==> src/rtl/seg7_pkg.sv <==
// Shared definitions for the multiplexed 7-segment display blocks:
// segment codes, scan states and the index-width helper.
package seg7_pkg;

    // Segment order is {a,b,c,d,e,f,g}, active-high.
    localparam logic [6:0] SEG_0     = 7'b1111110;
    localparam logic [6:0] SEG_1     = 7'b0110000;
    localparam logic [6:0] SEG_2     = 7'b1101101;
    localparam logic [6:0] SEG_3     = 7'b1111001;
    localparam logic [6:0] SEG_4     = 7'b0110011;
    localparam logic [6:0] SEG_5     = 7'b1011011;
    localparam logic [6:0] SEG_6     = 7'b1011111;
    localparam logic [6:0] SEG_7     = 7'b1110010;
    localparam logic [6:0] SEG_8     = 7'b1111111;
    localparam logic [6:0] SEG_9     = 7'b1111011;
    localparam logic [6:0] SEG_BLANK = 7'b0000000;

    typedef enum logic [1:0] {
        IDLE  = 2'd0,
        BLANK = 2'd1,
        SHOW  = 2'd2
    } state_t;

    // Width needed to count 0..n-1; a 1-bit field is kept even when n is 1.
    function automatic int unsigned idx_width(input int unsigned n);
        return (n <= 1) ? 1 : $clog2(n);
    endfunction

endpackage

==> src/rtl/seg7.sv <==
// Combinational BCD-to-7-segment decoder; non-decimal codes render dark.
module seg7
    import seg7_pkg::*;
(
    input  logic [3:0] bcd,
    output logic [6:0] seg
);

    always_comb begin
        case (bcd)
            4'd0:    seg = SEG_0;
            4'd1:    seg = SEG_1;
            4'd2:    seg = SEG_2;
            4'd3:    seg = SEG_3;
            4'd4:    seg = SEG_4;
            4'd5:    seg = SEG_5;
            4'd6:    seg = SEG_6;
            4'd7:    seg = SEG_7;
            4'd8:    seg = SEG_8;
            4'd9:    seg = SEG_9;
            default: seg = SEG_BLANK;
        endcase
    end

endmodule

==> src/rtl/seg7_scan_ctrl.sv <==
// Time-multiplexed scan controller for a DIGITS-wide 7-segment display with
// per-slot blanking, leading-zero suppression and frame-aligned value updates.
module seg7_scan_ctrl
    import seg7_pkg::*;
#(
    parameter int DIGITS       = 4,
    parameter int PRESCALE     = 50000,
    parameter int BLANK_CYCLES = 2
) (
    input  logic                  clk,
    input  logic                  rst,
    input  logic                  enable,
    input  logic                  load,
    input  logic [4*DIGITS-1:0]   value_in,
    input  logic                  lz_en,
    output logic [6:0]            seg,
    output logic [DIGITS-1:0]     an,
    output logic                  frame_start,
    output logic                  pending
);

    localparam int IW = idx_width(DIGITS);
    localparam int CW = idx_width(PRESCALE);

    state_t              state;
    state_t              nxt_state;
    logic [IW-1:0]       idx;
    logic [IW-1:0]       nxt_idx;
    logic [CW-1:0]       cnt;
    logic [CW-1:0]       nxt_cnt;
    logic                boundary;
    logic [4*DIGITS-1:0] shadow;
    logic [4*DIGITS-1:0] active;

    logic [3:0]          nib;
    logic                suppress;
    logic                zero_run;
    logic [6:0]          dec_seg;
    logic [6:0]          nxt_seg;
    logic [DIGITS-1:0]   nxt_an;

    // Next-state logic. Outputs are registered from the next-state values so
    // that state, seg, an and frame_start all move on the same edge.
    always_comb begin
        // NOTE: every variable gets a default before the case so no path leaves it unassigned (no latch).
        nxt_state = state;
        nxt_idx   = idx;
        nxt_cnt   = cnt;
        boundary  = 1'b0;
        if (!enable) begin
            nxt_state = IDLE;
            nxt_idx   = '0;
            nxt_cnt   = '0;
        end else begin
            case (state)
                IDLE: begin
                    nxt_state = BLANK;
                    nxt_idx   = '0;
                    nxt_cnt   = '0;
                    boundary  = 1'b1;
                end
                BLANK: begin
                    nxt_cnt = cnt + CW'(1);
                    if (cnt == CW'(BLANK_CYCLES - 1)) nxt_state = SHOW;
                end
                SHOW: begin
                    if (cnt == CW'(PRESCALE - 1)) begin
                        nxt_state = BLANK;
                        nxt_cnt   = '0;
                        nxt_idx   = (idx == IW'(DIGITS - 1)) ? '0 : idx + IW'(1);
                        boundary  = (nxt_idx == '0);
                    end else begin
                        nxt_cnt = cnt + CW'(1);
                    end
                end
                default: begin
                    nxt_state = IDLE;
                    nxt_idx   = '0;
                    nxt_cnt   = '0;
                end
            endcase
        end
    end

    // Pick the nibble for the upcoming digit; zero_run tracks whether every
    // nibble from the top down to the current position is zero.
    always_comb begin
        nib      = '0;
        suppress = 1'b0;
        zero_run = 1'b1;
        for (int i = DIGITS - 1; i >= 0; i--) begin
            zero_run = zero_run && (active[4*i +: 4] == 4'd0);
            if (nxt_idx == IW'(i)) begin
                nib      = active[4*i +: 4];
                suppress = lz_en && zero_run && (i != 0);
            end
        end
    end

    seg7 u_dec (
        .bcd (nib),
        .seg (dec_seg)
    );

    always_comb begin
        nxt_seg = SEG_BLANK;
        nxt_an  = '0;
        if (nxt_state == SHOW) begin
            nxt_an  = DIGITS'(1) << nxt_idx;
            nxt_seg = suppress ? SEG_BLANK : dec_seg;
        end
    end

    always_ff @(posedge clk) begin
        // NOTE: sequential state uses non-blocking assignments so every register samples pre-edge values.
        if (rst) begin
            state       <= IDLE;
            idx         <= '0;
            cnt         <= '0;
            shadow      <= '0;
            active      <= '0;
            pending     <= 1'b0;
            seg         <= SEG_BLANK;
            an          <= '0;
            frame_start <= 1'b0;
        end else begin
            state       <= nxt_state;
            idx         <= nxt_idx;
            cnt         <= nxt_cnt;
            seg         <= nxt_seg;
            an          <= nxt_an;
            frame_start <= boundary;

            // Commit uses the pre-edge shadow, so a coincident load stays pending.
            if (boundary && pending) active <= shadow;
            if (load) begin
                shadow  <= value_in;
                pending <= 1'b1;
            end else if (boundary) begin
                pending <= 1'b0;
            end
        end
    end

endmodule

==> config.mk <==
export PLATFORM = ihp-sg13g2
export DESIGN_NAME = seg7_scan_ctrl
export DESIGN_NICKNAME = d
export VERILOG_FILES = /design/src/rtl/seg7_pkg.sv /design/src/rtl/seg7.sv /design/src/rtl/seg7_scan_ctrl.sv
export SDC_FILE = /design/constraint.sdc
export NUM_CORES = 1
export LEC_CHECK = 0
export CORE_AREA = 25 25 123 126
export CTS_BUF_LIST = sg13g2_buf_8
export CTS_CLUSTER_DIAMETER = 80
export DETAILED_ROUTE_END_ITERATION = 16
export DIE_AREA = 0 0 148 151
export DONT_BUFFER_PORTS = 1
export HOLD_SLACK_MARGIN = 0.03
export PLACE_DENSITY = 0.91
export RECOVER_POWER = 50
export SETUP_SLACK_MARGIN = 0.1
export SLEW_MARGIN = 20
export SYNTH_ARGS = -nofsm -noshare
export SYNTH_HDL_FRONTEND = slang
export SYNTH_SLANG_ARGS = --single-unit
==> constraint.sdc <==
create_clock -name clk -period 5.05 [get_ports clk]
set_input_delay 1.01 -clock clk [delete_from_list [all_inputs] [get_ports clk]]
set_output_delay 1.01 -clock clk [all_outputs]
set_load 0.05 [all_outputs]
# Word-level counts from Yosys, hierarchy flattened
# Memory sizes are Yosys's and may differ from the RTL's. A register that Yosys moved wholly into a read port is not among the register bits.
# Cells that the tools add are included.
[op_classes]
shift = 1
n_eq_ne = 9
n_addsub = 2
reduce_logical = 16
n_bitwise = 2
muxes = 23
[ops]
columns = ["operator", "n"]
rows = [
  ["$pmux W16 S2", 1],
  ["$add A16 B1 Y16 const B", 1],
  ["$eq A16 B1 Y1 const B", 1],
  ["$eq A16 B16 Y1 const B", 1],
  ["$mux W16", 1],
  ["$mux W4", 4],
  ["$logic_not A4 Y1", 3],
  ["$mux W2", 6],
  ["$eq A2 B2 Y1 const B", 5],
  ["$mux W1", 8],
  ["$logic_and A1 B1 Y1", 6],
  ["$logic_not A2 Y1", 3],
  ["$pmux W2 S3", 1],
  ["$eq A2 B1 Y1 const B", 2],
  ["$pmux W2 S2", 1],
  ["$reduce_or A2 Y1", 2],
  ["$shl A1 B2 Y4 const A", 1],
  ["$reduce_or A3 Y1", 1],
  ["$add A2 B1 Y2 const B", 1],
  ["$not A1 Y1", 2],
  ["$pmux W1 S2", 1],
  ["$reduce_bool A2 Y1", 1],
]
[word_totals]
ff_bits = 58
n_memories = 1
in_bits = 21
romBits = 112
out_inout_bits = 13
word_cells = 62
[memory_table]
columns = ["memory", "depth", "width", "read_ports", "rd_clocked_by_memory_dff", "write_ports", "line", "text"]
rows = [
  ["(name not given)", 16, 7, 1, 1, 0, "seg7.sv:10", "case (bcd)"],
]

# Logic depth before layout (Yosys ltp)
# Gate-level depths: netlist of run 1.
[logic_depth]
word_depth = 11
mapped_depth = 11
mapped_depth_nobuf = 8

# By module
# From an unflattened synthesis of run 1, not the netlist that was laid out.
[unflattened]
hier_cells = 338
area_unflattened_um2 = 5936.6
[modules_own_cells]
columns = ["module", "cells_each", "seq_area_each_um2", "instances", "area_per_inst_um2"]
rows = [
  ["seg7_scan_ctrl", 315, 3184.3, 1, 5740.7],
  ["seg7", 23, 0.0, 1, 195.9],
]

# Worst setup path before layout of run 1
# No wires, ideal clock.
[synth_path]
kind = "input-to-reg"
from = "input port enable"
to = "register seg[3]"
cell_stages = 8
arrival_time_ns = 1.992
required_time_ns = 4.915
setup_slack_ns = 2.923
setup_ns = 0.135
n_path_buf = 1
cell_sequence = "nand3_1 -> o21ai_1 -> nor3_2 -> buf_4 -> mux4_1 -> or2_2 -> and2_1 -> nor4_2"
[synth_between]
elab_chain_cells = 7
elab_cells_between_ends = 17
cone_classes = "4 x eq/ne; 10 x mux; 1 x bitwise; 2 x reduce/logical"
[synth_rtl]
columns = ["item", "line", "text"]
rows = [
  ["start, declared", "seg7_scan_ctrl.sv:12", "input logic enable,"],
  ["$mux W2", "seg7_scan_ctrl.sv:50", "if (!enable) begin"],
  ["$eq A2 B2 Y1", "seg7_scan_ctrl.sv:93", "if (nxt_idx == IW'(i)) begin"],
  ["$mux W1 (4 in a row)", "seg7_scan_ctrl.sv:93", ""],
  ["$reduce_or A3 Y1 (no source line)", "n/a", ""],
  ["end, declared", "seg7_scan_ctrl.sv:16", "output logic [6:0] seg,"],
]
# Parallel ways exist; a longest one is shown, timed or not.
# A chain may end at the register's enable or synchronous reset.

# Worst setup path in the final report of run 1
[layout_path]
from = "register cnt[11]"
to = "register seg[3]"
[layout_between]
elab_chain_cells = 10
elab_cells_between_ends = 24
cone_classes = "6 x eq/ne; 15 x mux; 1 x bitwise; 2 x reduce/logical"
[layout_rtl]
columns = ["item", "line", "text"]
rows = [
  ["start, declared", "seg7_scan_ctrl.sv:29", "logic [CW-1:0] cnt;"],
  ["start signal, assigned", "seg7_scan_ctrl.sv:129", "cnt <= nxt_cnt;"],
  ["$eq A16 B16 Y1", "seg7_scan_ctrl.sv:67", "if (cnt == CW'(PRESCALE - 1)) begin"],
  ["$mux W2", "seg7_scan_ctrl.sv:67", ""],
  ["$pmux W2 S2", "seg7_scan_ctrl.sv:55", "case (state)"],
  ["$mux W2", "seg7_scan_ctrl.sv:50", ""],
  ["$eq A2 B2 Y1", "seg7_scan_ctrl.sv:93", ""],
  ["$mux W1 (4 in a row)", "seg7_scan_ctrl.sv:93", ""],
  ["$reduce_or A3 Y1 (no source line)", "n/a", ""],
]
# Parallel ways exist; a longest one is shown, timed or not.

==> results of run 1 <==
synth_stat cells, types with 5 or more instances:
cell type / instances / area share (%)
nand2_1: 60 / 7.7
nand2b_1: 22 / 3.5
nor2b_1: 8 / 1.3
a21oi_1: 43 / 6.9
inv_1: 8 / 0.77
o21ai_1: 6 / 0.97
dfrbpq_1: 65 / 57
buf_1: 11 / 1.4
nand3_1: 9 / 1.5
nor4_1: 7 / 1.4
nor2_1: 31 / 4.0
and2_1: 5 / 0.81
xnor2_1: 8 / 2.1
xor2_1: 8 / 2.1
logic make-up (layout without fill, tap and decap cells):
kind of cell,Yosys count,in the layout,share of synthesized area [%]
AO/OA/AOI/OAI,50,50,8.16
XOR/XNOR,16,16,4.13
flip-flops,65,65,56.6
multiplexers,4,4,2.71
other,1,65,0.129
AND/OR/NAND/NOR,164,164,25.2
buffers and inverters,23,47,3.03
area by class of cell:
type,instances,share of cell area [%]
flip-flops and latches,65,49.2
multi-input cells,234,34.6
tie cells,65,7.28
clock buffers,17,6.19
clock inverters,15,1.26
repair buffers,7,0.785
inverters,8,0.672
path summary, 6_finish.rpt:
path,from,to,slack (ps),cells past startpoint
max,cnt[11],seg[3],2690,9
min,shadow[14],active[14],290,2
max reg2reg,cnt[11],seg[3],2690,9
min reg2reg,shadow[14],active[14],290,2
metal layers:
| layer | global-route usage (%) | share of wire (%) | wire, um |
|---|---|---|---|
| Metal2 | 15.0 | 55 | 4720 |
| Metal3 | 8.44 | 42 | 3620 |
| Metal4 | 0.191 | 3.1 | 267 |
| Metal5 | 0 | 0 | 0 |
worst reg2reg max path: stages, from the launching register on:
cell and delay, ps:
dfrbpq_1 200, nor4_1 300, nand4_1 300, nor2b_1 130, nor3_1 280, buf_1 260
mux4_1 360, or2_2 180, and2_1 90, nor4_2 120
through the flow:
step / setup slack (ps) / util [%] / area, um2
2_1_floorplan: 2920 / - / 6090
3_3_place_gp: 2690 / 62.8 / 6010
3_5_place_dp: 2640 / 62.8 / 6010
4_1_cts: 2870 / 67.8 / 6490
5_1_grt: 2510 / 67.6 / 6480
6_report: 2690 / 67.6 / 6480
sequential cells by signal, summed over array words and instances, names as in the netlist:
signal / flops
active: 16
cnt: 16
shadow: 16
seg: 7
an: 4
idx: 2
state: 2
frame_start: 1
pending: 1
power by group:
part | switching [mW] | internal, mW
sequential | 0.00612 | 0.709
combinational | 0.0147 | 0.00860
clock | 0.146 | 0.253
total | 0.166 | 0.971
==> metrics, run 1 <==
clock root cell buf_8; Syn Inst Count 323; Port Buffers 0; hold_ws 289 ps; fin crit share 46.7%; Post-DRT Antenna Nets 0; Die H 151 um; CTS tree built; post-CTS sizing 0; synthesis-stage register bit count 65; Setup Viol. Count Final 0; first-pass GRT wire length 14.1 mm; Avg Vias per Cell 5.66; Setup CP Type reg -> reg; non-filler cells, final 411; Sum Neg Setup Slack 0 ps; warnings from Yosys 1; placed cells 379; clk buf depth 2; pins over their fanout limit 1; Power Dens Cells 176 nW/um2; All-Layer GR Usage 5.69%; Initial DRC Count 162; initial core utilization 58.7%; Startpoint Class register; share of cells above drive strength 1 5.35%; Multi-input gate area 2240 um2; actual transition at the worst max-transition pin 337 ps; commonest cells after routing, fill and taps aside 65 x dfrbpq_1, 65 x tiehi, 60 x nand2_1, 43 x a21oi_1, 31 x nor2_1; largest net degree at the start of global routing 37; CP required 5130 ps; Tot Pwr 1.14 mW; # rows 26; Clock transition at path regs 30 ps; HP Class reg -> reg; Synth Area per Inst 17.4 um2; mapped cell area 5620 um2; Final Max Slew Viols 0; drc violations 0; area added between synthesis and finish 15.2%; vias in the first global route 2,364; TAP cells 0; maximum vdd drop 1.26 mV; hold buffer count at cts 0; status complete, but fails checks; Fmax 424 MHz; Filler cells 464; RSZ-0062 raised after global routing no; skew final 2.35 ps; kind of cell adding the most delay to the critical path simple AND/OR/NAND/NOR gates; Nets 419; Max-cap violations 0; vias post-DR 2,326; I/O pin cnt 34; CTS Sinks 65; failing checks max-fanout violations; Rel. slew slack 86.5%; WL final 8.61 mm; WP data arrival 2440 ps; sequential area share after synthesis 56.6%; Placer Congestion 0.491; Crit. End Element register; register area 3180 um2; Max Fanout on Critical Path 8; CP bufs+invs 1; Netlist cell types 30; DP HPWL 6.50 mm; postcts setup bufs 0; Ant. Diodes 0; GRT overflow 0; Die ar. 22,300 um2; routed length per instance 20.9 um; worst skew pair latency 220 ps; ys flop type dfrbpq_1; CP Cell Sequence nor4_1 > nand4_1 > nor2b_1 > nor3_1 > buf_1 > mux4_1 > or2_2 > and2_1 > nor4_2; Num CTS Buffers 17; final hold viol count 0; Slowest cell on crit path mux4_1; P_leak 223 nW; chip width 148 um; first drt pass iteration count 4; slowest cell delay on critical path 360 ps; H-Tree Level Count 4; initial antenna violation count 0; core area 9580 um2; fin crit period 2360 ps
Power figures use the tool's default switching activity.
==> run 2, diff against run 1 <==
==> constraint.sdc (replaced) <==
create_clock -name clk -period 2.3 [get_ports clk]
set_input_delay 0.46 -clock clk [delete_from_list [all_inputs] [get_ports clk]]
set_output_delay 0.46 -clock clk [all_outputs]
set_load 0.05 [all_outputs]
==> run 2 against run 1 <==
  * The run still ends with max-fanout violations unresolved
  * First-iteration DRC count rose by 28%
  * Wire length rose by 1.9%
  * Setup slack got worse by 2500 ps
  * Global-route usage barely moved
  * Maximum frequency rose by 14%
  * Clock power rose by 120%
  * Via count rose by 0.64%
  * Non-clock buffer count rose by 2
  * Critical endpoint unchanged
  * Highest routed layer is now Metal5
==> metrics, run 2 (synthesis results as in run 1) <==
status complete, but fails checks; failing checks max-fanout violations; WP data arrival 2150 ps; HP Class reg -> reg; Num CTS Buffers 17; Reg2Reg Depth 8; CP required 2380 ps; worst skew pair latency 220 ps; area added between synthesis and finish 15.8%; pins over their fanout limit 1; worst hold path depth 2; share of cells above drive strength 1 6.05%; Slowest cell on crit path mux4_1; initial antenna violation count 0; All-Layer GR Usage 5.71%; P_leak 225 nW; Ant. Diodes 0; maximum vdd drop 3.14 mV; # rows 26; postcts setup bufs 0; vias post-DR 2,341; Die ar. 22,300 um2; CTS tree built; Final Max Slew Viols 0; Setup Viol. Count Final 0; kind of cell adding the most delay to the critical path simple AND/OR/NAND/NOR gates; GRT overflow 0; Post-DRT Antenna Nets 0; first drt pass iteration count 5; initial core utilization 58.7%; Port Buffers 0; WL final 8.77 mm; fin crit share 89.9%; TAP cells 0; flop2flop setup slack 230 ps; Crit. End Element register; Placer Congestion 0.490; clk buf depth 2; DP HPWL 6.41 mm; skew final 3.68 ps; Die H 151 um; actual transition at the worst max-transition pin 364 ps; CP Cell Sequence nor4_2 > nand4_1 > nor2b_1 > nor3_2 > mux4_1 > or2_2 > and2_1 > nor4_2; Clock transition at path regs 30 ps; chip width 148 um; Rel. slew slack 85.5%; hold buffer count at cts 0; Setup CP Type reg -> reg; Avg Vias per Cell 5.67; Critical Path Most Common Cell nor4_2; Filler cells 441; Initial DRC Count 208; Max-cap violations 0; Power Dens Cells 384 nW/um2; Fmax 484 MHz; top flop regs active (16), cnt (16), shadow (16); core area 9580 um2; vias in the first global route 2,296; slowest cell delay on critical path 390 ps; Nets 421; final hold viol count 0; I/O pin cnt 34; CP bufs+invs 0; routed length per instance 21.2 um; commonest cells after routing, fill and taps aside 65 x dfrbpq_1, 65 x tiehi, 60 x nand2_1, 43 x a21oi_1, 31 x nor2_1; hold_ws 287 ps; H-Tree Level Count 4; WP depth 8; fin crit period 2070 ps; first-pass GRT wire length 14.0 mm; clock root cell buf_8; RSZ-0062 raised after global routing no; largest net degree at the start of global routing 37; Max Fanout on Critical Path 8; Startpoint Class register; post-CTS sizing 0; CTS Sinks 65; drc violations 0; Sum Neg Setup Slack 0 ps
-- run 2: changes by cell type in the layout (fill, tap and decap cells not counted), sizes merged --
cell	delta
buf	+2
-- run 2: where the power goes --
group	switching (mW)	internal, mW
Sequential	0.0139	1.56
Clock	0.321	0.556
Combinational	0.0322	0.0189
Total	0.367	2.13
-- run 2: cell type report --
type	instances	area [um2]	share of cell area [%]
clock buffer	17	401	6.16
clock inverter	15	81.6	1.25
inverter	8	43.5	0.669
multi-input combinational	234	2260	34.7
sequential	65	3180	48.9
tie	65	472	7.25
timing repair buffer	9	67.1	1.03
-- run 2: layer usage --
metal	global-route usage, %	vias to the layer above	wire length [um]
Metal2	14.8	1017	4670
Metal1	-	1239	-
Metal3	8.38	83	3580
Metal5	0	-	23
Metal4	0.593	2	503
-- run 2: final timing paths --
check / start / to
worst max-delay path: cnt[10] / seg[3]
worst min register to register: shadow[11] / active[11]
worst min-delay path: shadow[11] / active[11]
worst max register to register: cnt[10] / seg[3]
-- run 2: tightest hold or removal path, stage by stage, from the launching register on --
cell      delay, ps
dfrbpq_1        170
nand2_1          30
a21oi_1          50
-- run 2: stage by stage --
stage / total power [mW] / cells / worst slack, ps / instance area (um2) / util [%]
2_1_floorplan: 1.63 / 387 / 604 / 6090 / -
3_3_place_gp: 1.63 / 379 / 370 / 6010 / 62.8
3_5_place_dp: 1.63 / 379 / 244 / 6010 / 62.8
4_1_cts: 2.51 / 411 / 237 / 6490 / 67.8
5_1_grt: 2.57 / 413 / 101 / 6510 / 68.0
6_report: 2.50 / 413 / 232 / 6510 / 68.0
